### src/rtl/uart_tx_cfg.sv
// Configurable UART transmitter. It sends a start bit, then DATA_WIDTH data bits LSB
// first, then an optional parity bit and STOP_BITS stop bits. Each bit lasts CLKS_PER_BIT cycles.
module uart_tx_cfg #(
   parameter int unsigned DATA_WIDTH   = 8,
   parameter int unsigned CLKS_PER_BIT = 1,
   parameter int unsigned STOP_BITS    = 1
) (
   input  logic                  clk,
   input  logic                  rst,
   input  logic [DATA_WIDTH-1:0] p_data,
   input  logic                  data_valid,
   input  logic                  par_en,
   input  logic                  par_typ,
   output logic                  tx_out,
   output logic                  busy,
   output logic                  uart_tx_done
);
   localparam int unsigned   CW        = (CLKS_PER_BIT > 1) ? $clog2(CLKS_PER_BIT) : 1;
   localparam int unsigned   BW        = $clog2(DATA_WIDTH);
   localparam logic [CW-1:0] CNT_LAST  = CW'(CLKS_PER_BIT - 1);
   localparam logic [BW-1:0] BIT_LAST  = BW'(DATA_WIDTH - 1);
   localparam logic          STOP_LAST = (STOP_BITS > 1);

   typedef enum logic [2:0] {IDLE, START, DATA, PARITY, STOP} state_t;

   state_t                state;
   logic [CW-1:0]         clk_cnt;
   logic [BW-1:0]         bit_idx;
   logic                  stop_idx;
   logic [DATA_WIDTH-1:0] data_sh;
   logic                  par_en_l;
   logic                  par_bit;
   logic                  bit_end;
   logic                  frame_end;
   logic                  accept;

   always_comb begin
      bit_end   = (clk_cnt == CNT_LAST);
      frame_end = (state == STOP) && bit_end && (stop_idx == STOP_LAST);
      accept    = data_valid && ((state == IDLE) || frame_end);
   end

   always_ff @(posedge clk or posedge rst) begin
      if (rst) begin
         state        <= IDLE;
         tx_out       <= 1'b1;
         busy         <= 1'b0;
         uart_tx_done <= 1'b0;
         clk_cnt      <= '0;
         bit_idx      <= '0;
         stop_idx     <= 1'b0;
         data_sh      <= '0;
         par_en_l     <= 1'b0;
         par_bit      <= 1'b0;
      end else begin
         uart_tx_done <= frame_end;
         if (accept) begin
            // A request in the last stop cycle goes straight into the next start bit.
            state    <= START;
            tx_out   <= 1'b0;
            busy     <= 1'b1;
            clk_cnt  <= '0;
            bit_idx  <= '0;
            stop_idx <= 1'b0;
            data_sh  <= p_data;
            par_en_l <= par_en;
            par_bit  <= (^p_data) ^ par_typ;
         end else if (state != IDLE) begin
            if (!bit_end) begin
               clk_cnt <= clk_cnt + 1'b1;
            end else begin
               clk_cnt <= '0;
               case (state)
                  START: begin
                     state  <= DATA;
                     tx_out <= data_sh[0];
                  end
                  DATA: begin
                     if (bit_idx == BIT_LAST) begin
                        if (par_en_l) begin
                           state  <= PARITY;
                           tx_out <= par_bit;
                        end else begin
                           state  <= STOP;
                           tx_out <= 1'b1;
                        end
                     end else begin
                        bit_idx <= bit_idx + 1'b1;
                        data_sh <= data_sh >> 1;
                        tx_out  <= data_sh[1];
                     end
                  end
                  PARITY: begin
                     state  <= STOP;
                     tx_out <= 1'b1;
                  end
                  STOP: begin
                     if (frame_end) begin
                        state  <= IDLE;
                        busy   <= 1'b0;
                        tx_out <= 1'b1;
                     end else begin
                        stop_idx <= 1'b1;
                     end
                  end
                  default: begin
                     state  <= IDLE;
                     busy   <= 1'b0;
                     tx_out <= 1'b1;
                  end
               endcase
            end
         end
      end
   end
endmodule

### config.mk
export PLATFORM = ihp-sg13g2
export DESIGN_NAME = uart_tx_cfg
export DESIGN_NICKNAME = d
export VERILOG_FILES = /design/src/rtl/uart_tx_cfg.sv
export SDC_FILE = /design/constraint.sdc
export NUM_CORES = 1
export LEC_CHECK = 0
export BUFFER_PORTS_ARGS = -buffer_cell sg13g2_buf_2
export CORE_MARGIN = 20
export CORE_UTILIZATION = 44
export DETAILED_ROUTE_END_ITERATION = 10
export GPL_TIMING_DRIVEN = 0
export PLACE_DENSITY = 0.68
export SLEW_MARGIN = 25
export SYNTH_ARGS = -nofsm -noshare
export SYNTH_HDL_FRONTEND = slang
export SYNTH_SLANG_ARGS = --single-unit
### constraint.sdc
create_clock -name clk -period 0.9 [get_ports clk]
set_input_delay 0.225 -clock clk [delete_from_list [all_inputs] [get_ports clk]]
set_output_delay 0.225 -clock clk [all_outputs]
set_load 0.1 [all_outputs]
### After elaboration in Yosys (flattened, before gate mapping)

Index checks and enable logic that the tools add are counted.

* add/sub/neg operators: 2
* multiply operators: 0
* divide/modulo/power cells: 0
* $lt $le $gt $ge: 0
* equal/unequal tests: 11
* shifts and indexed selects: 0
* muxes and demuxes: 37
* bitwise logic cells: 3
* reductions and logical operators: 16

Operators with widths (number)
* 8-bit two-way mux: 5
* 3-bit two-way mux: 11
* 1-bit two-way mux: 18
* 4-bit AND reduction: 4
* 3-bit one-hot mux with 4 select lines: 1
* 8-bit XOR reduction: 1
* 3-bit by 2-bit equality test with 1-bit output (second input constant): 2
* 3-bit equality test (second input constant): 2
* 2-bit by 1-bit inequality test with 1-bit output (second input constant): 3
* 3-bit inequality test (second input constant): 2
* 2-bit nonzero test: 3
* 3-bit by 1-bit adder with 3-bit output (second input constant): 1
* 3-bit by 1-bit equality test with 1-bit output (second input constant): 1
* 1-bit logical AND: 3
* 3-bit zero test: 1
* 1-bit one-hot mux with 3 select lines: 1
* 3-bit AND reduction: 1
* 3-bit nonzero test: 1
* 3-bit OR reduction: 1
* 2-bit inequality test (second input constant): 1
* 1-bit NOT: 2
* 1-bit one-hot mux with 2 select lines: 1
* 1-bit adder (second input constant): 1
* 1-bit logical OR: 1
* 1-bit XOR: 1

* bits in registers: 21
* bits in latches: 0
* RAM bits: 0
* ROM bits: 0
* bits of input ports: 13
* logic and storage cells: 79
* memories kept: 0

### Longest topological paths before layout

Gate-level depths: netlist of the first run.

* word-level depth: 8
* mapped depth: 6
* depth with buffers taken out: 5

### Worst setup path before layout of the first run

Ideal clock, no wire load.

* path kind: reg2reg
* start: reg state[2]
* end: reg data_sh[1]
* library setup time: 122 ps
* arrival: 809 ps
* slack: -31 ps
* cell stages (with the launch flop): 6
* buffers on the path: 1
* period minus slack after synthesis: 931 ps
* cells stage by stage: dfrbpq_1 > nand2b_2 > nor3_2 > buf_8 > mux2_1 > mux2_1

* word-level cells in the longest chain between the ends: 7
* elaborated cells between the ends (all ways): 14
* classes of those cells: eq/ne: 4; mux: 1; reduce/logical: 9

Ends and longest elaborated chain
* start, declared: RTL line 26 `state_t state;`
* start signal, assigned: RTL line 45 `state <= IDLE;`
* start signal, assigned: RTL line 59 `state <= START;`
* start signal, assigned: RTL line 75 `state <= DATA;`
* 3-bit equality test: RTL line 39 `frame_end = (state == STOP) && bit_end && (stop_idx == STOP_LAST);`
* 1-bit logical AND (2 in series): RTL line 39
* 1-bit logical OR: RTL line 40 `accept = data_valid && ((state == IDLE) || frame_end);`
* 1-bit logical AND: RTL line 40
* 2-bit inequality test (no line) (tied with other cells)
* 4-bit AND reduction (no line)
* end signal, assigned: RTL line 65 `data_sh <= p_data;`
* end signal, assigned: RTL line 89 `data_sh <= data_sh >> 1;`
* end, declared: RTL line 30 `logic [DATA_WIDTH-1:0] data_sh;`

Parallel ways exist; a longest one is shown, timed or not.
A chain may end at the register's enable or synchronous reset.

### Worst setup path after layout of the first run

* start: reg bit_idx[2]
* end: reg data_sh[4]

* word-level cells in the longest chain between the ends: 3

Ends and longest elaborated chain
* start, declared: RTL line 28 `logic [BW-1:0] bit_idx;`
* start signal, assigned: RTL line 88 `bit_idx <= bit_idx + 1'b1;`
* 3-bit equality test: RTL line 79 `if (bit_idx == BIT_LAST) begin`
* 2-bit inequality test (no line)
* 4-bit AND reduction (no line)

No other way between the ends.

==> impl_metrics.toml, run 1 <==
[run_status]
run_status = "finished with violations"
violations = "negative setup slack"

[synth]
synth_area_leaders = "dfrbpq_1, mux2_1, nand2_1"
synth_top_area_share_pct = 54.5
seq_area_frac_synth_pct = 54.5
synth_comb_area_leader = "simple AND/OR/NAND/NOR gates"
yosysWarnings = 1
synth.distinct_cells = 26
yosysMostFrequentCell = "dfrbpq_1"
synth.net_count = 111
syn_area_sq_um = 1800
post_synth_xor_area_fraction_pct = 7.27
synth_top_cells_by_count = "dfrbpq_1, nand2_1, inv_1"
postSynthAreaPerCell_sq_um = 18.3
syn_inst = 98
synth_compound_area_share_pct = 11.2
synthFlopType = "dfrbpq_1"
synth-simple-area-share_pct = 15.7
yosys.area.top_type = "dfrbpq_1"
ys_ff_latch = 20
muxShareOfSynthArea_pct = 5.05

[critical_path]
cp.arrival_ps = 1090
worstPathMaxFanout = 5
path_common_cell = "mux2_1"
critPathCaptureType = "flip-flop"
r2r-start = "bit_idx[2]"
criticalPathCategory = "flip-flop to flip-flop"
cp_top_family = "multiplexers"
cp-start-kind = "flip-flop"
critPathBufInv = 2
path_cells = "and3_1, nor3_2, buf_8, buf_16, mux2_1, mux2_1"
cp_slowest_cell = "dfrbpq_1"
cp.required_ps = 990
critPathMaxStageDelay_ps = 200
timing.critical_path.from = "bit_idx[2]"

[floorplanning]
taps = 0
start_util_pct = 46.9
die_w_microns = 104
num_rows = 16
coreArea_sq_um = 3830
die_h_microns = 104
die_area_sq_um = 10800
ios = 16

[clock_tree]
cts_tree = "built"
cts.hold.buffers_added = 0
clk_pin_slew_ps = 70
cts_buffers = 5
clock_latency_ps = 200
cts_sinks = 20
cts-htree-levels = 2
cts_root_buf = "buf_2"
clock_path_buffers = 2

[timing]
maxSlewHeadroom_pct = 90.9
period_minus_slack_ps = 1000
rsz0062_at_grt = "yes"
finalMaxSlewViolations = 0
fin_worst_skew_ps = 8.27
fin_crit_sh_pct = 111
finalWorstSetupSlack_ps = -99.5
hold_viol_final = 0
drv_fanout = 0
tightest_slew_ps = 227
holdWs_ps = 192
finalSetupViolCount = 9
fmax_mhz = 1000

[placed_design]
place.gp.congestion = 0.496
dp_hpwl_mm = 2.22
place_ws_ps = -293
port-buffer-count = 15

[detailed_routing]
num_vias = 850
first_pass_iters = 4
drc = 0
wl_per_cell_microns = 23.7
wirelength_mm = 3.37
vias_per_cell = 5.99
ant_nets = 0
drt_iter0_drc = 55

[layout]
fillers = 220
top_register = "data_sh"
nets = 154
largest_reg_flops = 8
drive_gt1_share_pct = 32.4
top_regs = "data_sh: 8 flops, bit_idx: 3 flops, state: 3 flops"
finish.utilization_pct = 59.1
areaGrowthSynthToFinish_pct = 25.9
antenna-diode-count = 0

[power_and_ir_drop]
powerDensity_nw_per_um2 = 1580
p_total_uw = 3570
leakage_uw = 0.110
peakVddDrop_v = 0.0122

[global_route]
gr-total-overflow = 0
grt_pass1_vias = 870
antenna_found_initial = 0
grt.total_usage_pct = 4.73
grt_max_degree = 9
grt_pass1_wl_mm = 5.40

[hold_path]
hold_class = "input port to flip-flop"
worstHoldStart = "par_en"

[flow_run]
cap_viol_max_count = 0
==> placed cells by master, fill, tap and decap left out, drive strengths merged, types with 2 or more instances in the layout <==
cell and count:
xnor2 6, a22oi 6, dfrbpq 20, o21ai 5, xor2 3, nor2b 3
nor3 2, a21oi 7, nand2b 2, nor2 7, inv 9, mux2 5
buf 47, and3 2, nand2 13
==> per-stage QoR <==
stage,TNS [ps],std cells,area (sq um)
2_1_floorplan,0,98,1800
3_5_place_dp,-2900,118,1970
4_1_cts,-379,138,2210
6_report,-430,142,2260
5_1_grt,-1140,142,2260
3_3_place_gp,-2030,113,1940
==> per-layer routing <==
layer | track usage, % | wire length (microns) | vias to the layer above | part of all wire [%]
Metal5 | 0 | 0 | - | 0
Metal4 | 0 | 159 | 0 | 4.7
Metal3 | 7.80 | 1490 | 31 | 44
Metal2 | 11.6 | 1720 | 387 | 51
Metal1 | - | - | 432 | -
==> report_power, final <==
| part | switching [uW] | internal [uW] |
|---|---|---|
| sequential | 144 | 1720 |
| clock | 197 | 148 |
| combinational | 695 | 665 |
| total | 1040 | 2530 |
==> layout make-up <==
cell class	instances	area (sq um)	area share, %
buffer	2	47.2	2.08
clock buffer	8	67.1	2.96
sequential	20	991	43.8
timing repair buffer	37	367	16.2
inverter	9	54.4	2.40
multi-input combinational	66	738	32.6
==> cells by family after synthesis <==
kind of cell | after synthesis
xor+xnor | 9
flops | 20
mux | 5
compound gates | 20
simple gates | 32
buf+inv | 12
==> worst min-delay path, stage by stage <==
cell,delay [ps]
buf_2,60
nand2_1,30
o21ai_1,40
==> path summary, 6_finish.rpt <==
path,slack [ps],cells past startpoint,endpoint
setup / recovery,-100,6,data_sh[4]
hold / removal,190,3,par_en_l
setup reg to reg,-100,6,data_sh[4]
hold reg to reg,290,2,data_sh[0]
max in group asynchronous,200,4,bit_idx[2]
min in group asynchronous,390,3,data_sh[2]
==> what timing repair did <==
action / in CTS / in global routing
resized for setup: 13 / 12
gates cloned: 0 / 0
endpoints found under the setup margin: 15 / 17
setup buffers: 12 / 5
pin swaps: 6 / 8
(Power assumes the default switching activity.)
==> run 2, diff against run 1 <==
- CORE_UTILIZATION: 44 -> 35
- PLACE_DENSITY: 0.68 -> not set
==> run 2 against run 1 <==
The flow still finishes with violations (negative setup slack). Sequential power about the same. Largest power group unchanged. Global-route usage decreased by 0.39 points. Cell count increased by 2.1%. Sequential share of layout area decreased by 2.1 points. Cell area increased by 5.1%.
==> impl_metrics.toml, run 2 (synthesis gave the netlist of run 1 again) <==
[power_and_ir_drop]
peakVddDrop_v = 0.0116
switching_share_pct = 28.4
seqPwrFrac_pct = 48.0
powerDensity_nw_per_um2 = 1630
clkPwrFrac_pct = 11.7
p_int_uw = 2770
p_comb_share_pct = 40.3
leakage_uw = 0.169
p_sw_uw = 1100

[critical_path]
r2r-start = "bit_idx[0]"
critPathCaptureType = "flip-flop"
r2r-end = "data_sh[4]"
cp.arrival_ps = 1090
r2r_slack_ps = -120
cp-start-kind = "flip-flop"
cp.required_ps = 970
criticalPathCategory = "flip-flop to flip-flop"
worstPathMaxFanout = 4
r2r_cells = 6

[detailed_routing]
num_vias = 834
ant_nets = 0
wl_metal2_mm = 2.06
drt_iter0_drc = 71
drc = 0
vias_per_cell = 5.75
wl_metal3_mm = 1.53
wl_metal4_microns = 73
wl_per_cell_microns = 25.3
first_pass_iters = 4
wirelength_mm = 3.67

[clock_tree]
cts_buffers = 5
cts.hold.buffers_added = 0
cts_tree = "built"
clock_latency_ps = 190
cts-htree-levels = 2
clk_pin_slew_ps = 40
clock_path_buffers = 2
cts_sinks = 20
cts_root_buf = "buf_4"

[placed_design]
dp_hpwl_mm = 2.37
port-buffer-count = 15
place_ws_ps = -274
dp.cells = 118
place.gp.congestion = 0.509

[timing]
fin_worst_skew_ps = 2.63
maxSlewHeadroom_pct = 89.9
rsz0062_at_grt = "yes"
fin_crit_sh_pct = 113
period_minus_slack_ps = 1020
tightest_slew_ps = 253
drv_fanout = 0
fmax_mhz = 984
finalSetupViolCount = 12
hold_viol_final = 0
finalMaxSlewViolations = 0
finalWorstSetupSlack_ps = -116
holdWs_ps = 199
setup_tns_ps = -807

[floorplanning]
die_h_microns = 112
ios = 16
taps = 0
start_util_pct = 37.2
die_w_microns = 112
coreArea_sq_um = 4830
die_area_sq_um = 12500
num_rows = 18

[run_status]
violations = "negative setup slack"
run_status = "finished with violations"

[hold_path]
hold_class = "input port to flip-flop"
worstHoldEndpoint = "par_en_l"
worstHoldStart = "par_en"
min_path_cells = 3

[layout]
top_register = "data_sh"
top_regs = "data_sh: 8 flops, bit_idx: 3 flops, state: 3 flops"
areaGrowthSynthToFinish_pct = 32.4
antenna-diode-count = 0
finish.utilization_pct = 49.2
largest_reg_flops = 8
stdcell_count = 145
nets = 157
final_cell_mix = "buf_1, buf_2, dfrbpq_1"
drive_gt1_share_pct = 35.2

[global_route]
gr-total-overflow = 0
grt.total_usage_pct = 4.35
antenna_found_initial = 0
grt_pass1_vias = 845
grt_pass1_wl_mm = 5.68
grt_max_degree = 9

[flow_run]
cap_viol_max_count = 0
-- run 2: cell count changes in the layout (fill, tap and decap cells not counted) --
cell,change
and3_2,+1
nor2b_2,-1
buf_2,-3
buf_1,-2
buf_8,+5
nor2b_1,+1
and3_1,-1
buf_4,+3
-- run 2: worst max path at each step --
stage                    start    endpoint  cells past startpoint
global route        bit_idx[0]  data_sh[1]                      6
detailed placement  bit_idx[0]  data_sh[4]                      6
floorplan             state[2]  data_sh[1]                      5
global placement      state[0]  data_sh[7]                      6
finish              bit_idx[0]  data_sh[4]                      6
CTS                   state[2]  data_sh[4]                      6
-- run 2: worst max-delay path: stages (launching register included) --
cell,delay [ps]
dfrbpq_2,190
and3_2,110
nor3_2,150
buf_8,120
buf_16,70
mux2_1,150
mux2_1,110
-- run 2: final cells by class --
cell class | instances | area [sq um]
fillers | 289 | 2450
flip-flops and latches | 20 | 991
multi-input cells | 66 | 735
repair buffers | 39 | 435
clock buffers | 8 | 94.3
plain buffers | 3 | 70.8
inverters | 9 | 54.4
-- run 2: power groups by stage --
| stage | Combinational (uW) | Clock, uW | Sequential, uW |
|---|---|---|---|
| after global routing | 1670 | 502 | 1890 |
| after CTS | 1400 | 462 | 1850 |
| after detailed placement | 1040 | 0 | 1890 |
| after floorplan | 737 | 0 | 1930 |
| after global placement | 992 | 0 | 1870 |
| final | 1560 | 454 | 1860 |
-- run 2: what timing repair did --
action / CTS / global route
setup endpoints to repair: 15 / 16
pin swaps: 7 / 7
setup buffers: 17 / 2
gates resized for setup: 22 / 7
-- run 2: metrics by stage --
step                      power (uW)  instance area, sq um
after detailed placement        2920                  1970
after global routing            4060                  2380
after CTS                       3710                  2310
final                           3870                  2380
after global placement          2870                  1940
after floorplan                 2660                  1800
-- run 2: metal layers --
metal   vias up  track usage [%]  share of wire [%]
Metal4        0                0                2.0
Metal5        -                0                  0
Metal3       15             6.89                 42
Metal1      439                -                  -
Metal2      380             11.0                 56
==> run 3, diff against run 2 <==
- ABC_AREA: not set -> 1
- clock period: 0.9 -> 1.3 ns (I/O delays scaled with it)
==> run 3 against run 2 <==
The flow now finishes without violations. Sequential power shrank 55%. Cell count shrank 2.1%. Clock-buffer cell count down 3. Wire length is 16% lower. Maximum frequency is 14% lower. Via count is 1.4% lower. Critical endpoint is now data_sh[5]. Clock skew increased by 0.56 ps. Cell area fell by 11%. First-iteration DRC count is 25% lower.
==> impl_metrics.toml, run 3 <==
[critical_path]
r2r-start = "state[0]"
worstPathMaxFanout = 8
cp.arrival_ps = 1240
timing.critical_path.from = "state[0]"
cp.required_ps = 1350
cp-start-kind = "flip-flop"
r2r-end = "data_sh[5]"
criticalPathCategory = "flip-flop to flip-flop"
r2r_slack_ps = 120
r2r_cells = 7
critPathCaptureType = "flip-flop"

[layout]
top_register = "data_sh"
seqCellArea_sq_um = 980
fillers = 306
top_regs = "data_sh: 8 flops, bit_idx: 3 flops, state: 3 flops"
multi_input_area_sq_um = 719
antenna-diode-count = 0
areaGrowthSynthToFinish_pct = 13.2
final_cell_mix = "o21ai_1, dfrbpq_1, inv_1, buf_2, nand2_1"
nets = 157
largest_reg_flops = 8
drive_gt1_share_pct = 21.8

[timing]
maxSlewHeadroom_pct = 89.8
finalSetupViolCount = 0
finalMaxSlewViolations = 0
fmax_mhz = 845
holdWs_ps = 296
fin_worst_skew_ps = 3.19
setup_tns_ps = 0
hold_viol_final = 0
period_minus_slack_ps = 1180
drv_fanout = 0
rsz0062_at_grt = "no"
fin_crit_sh_pct = 91.0
tightest_slew_ps = 256

[global_route]
grt_pass1_wl_mm = 5.08
antenna_found_initial = 0
grt_pass1_vias = 870
grt_max_degree = 9
gr-total-overflow = 0
grt.total_usage_pct = 3.76

[synth]
synth.distinct_cells = 21
synth_area_leaders = "dfrbpq_1, o21ai_1, nand2_1"
synth.net_count = 130
synthFlopType = "dfrbpq_1"
seq_area_frac_synth_pct = 52.5
synth_top_cells_by_count = "dfrbpq_1, o21ai_1, inv_1"
syn_area_sq_um = 1870
syn_inst = 117
postSynthAreaPerCell_sq_um = 16.0
yosys.area.top_type = "dfrbpq_1"
ys_ff_latch = 20
yosysWarnings = 1
synth_top_area_share_pct = 52.5

[detailed_routing]
vias_per_cell = 5.79
wirelength_mm = 3.08
drt_iter0_drc = 53
ant_nets = 0
wl_per_cell_microns = 21.7
drc = 0
num_vias = 822
first_pass_iters = 4

[floorplanning]
taps = 0
coreArea_sq_um = 4930
start_util_pct = 37.9
die_h_microns = 113
num_rows = 18
ios = 16
die_w_microns = 113
die_area_sq_um = 12800

[placed_design]
place.gp.congestion = 0.513
port-buffer-count = 15
dp_hpwl_mm = 2.43

[power_and_ir_drop]
p_total_uw = 1190
leakage_uw = 0.187
peakVddDrop_v = 0.00560
powerDensity_nw_per_um2 = 562

[clock_tree]
cts.hold.buffers_added = 0
cts_sinks = 20
cts_root_buf = "buf_4"
cts_tree = "built"
clock_path_buffers = 2
cts_buffers = 5
cts-htree-levels = 2
clock_latency_ps = 180
clk_pin_slew_ps = 40

[hold_path]
min_path_cells = 1
worstHoldEndpoint = "uart_tx_done"
hold_class = "flip-flop to flip-flop"
worstHoldStart = "stop_idx"

[flow_run]
cap_viol_max_count = 0

[run_status]
run_status = "complete, no violations"
[run 3: where the power goes]
group / internal (uW) / switching [uW]
logic: 33.5 / 40.9
clock network: 141 / 128
registers: 834 / 8.55
[run 3: layer usage]
metal | vias to the layer above | share of wire (%) | routed length (microns) | global-route usage, %
Metal1 | 452 | - | - | -
Metal2 | 364 | 47 | 1460 | 8.40
Metal3 | 6 | 52 | 1590 | 6.81
Metal4 | 0 | 0.94 | 29 | 0
Metal5 | - | 0 | 0 | 0
[run 3: repair_timing]
item | 4_1_cts | 5_1_grt
setup buffers | 0 | 0
endpoints found under the setup margin | 0 | 6
resized for setup | 0 | 1
[run 3: how the worst max path moves through the flow]
stage | slack, ps | cells after the start | end
6_report | 120 | 7 | data_sh[5]
5_1_grt | 30 | 7 | data_sh[5]
4_1_cts | 30 | 10 | data_sh[4]
3_5_place_dp | 50 | 10 | data_sh[4]
3_3_place_gp | 230 | 2 | state[2]
2_1_floorplan | 380 | 9 | data_sh[4]
[run 3: final cells by class]
cell class | instances | share of cell area, %
clock buffers | 5 | 3.43
inverters | 20 | 6.44
multi-input cells | 75 | 34.0
flip-flops and latches | 20 | 46.4
repair buffers | 20 | 8.24
plain buffers | 2 | 1.55
[run 3: critical path: stages (launching register included)]
cell      delay, ps
dfrbpq_1        220
nor2_1          140
o21ai_1         100
nor2_2          140
buf_2           130
buf_1           160
a22oi_1         110
o21ai_1          50
[run 3: logic make-up (layout without fill, tap and decap cells)]
group / count (synthesis) / after routing / synth area share, %
flip-flops: 20 / 20 / 52.5
buffers and inverters: 22 / 47 / 9.04
AO/OA/AOI/OAI: 32 / 32 / 16.3
XOR/XNOR: 8 / 8 / 6.22
AND/OR/NAND/NOR: 35 / 35 / 15.9
[run 3: stage by stage]
stage | setup WS [ps] | instance area (sq um) | instances | utilization [%]
after detailed placement | 53.1 | 2040 | 137 | 41.4
after floorplan | 379 | 1870 | 117 | -
after global placement | 231 | 2000 | 132 | 40.6
after CTS | 30.3 | 2110 | 142 | 42.8
after global routing | 32.2 | 2110 | 142 | 42.9
final | 117 | 2110 | 142 | 42.9
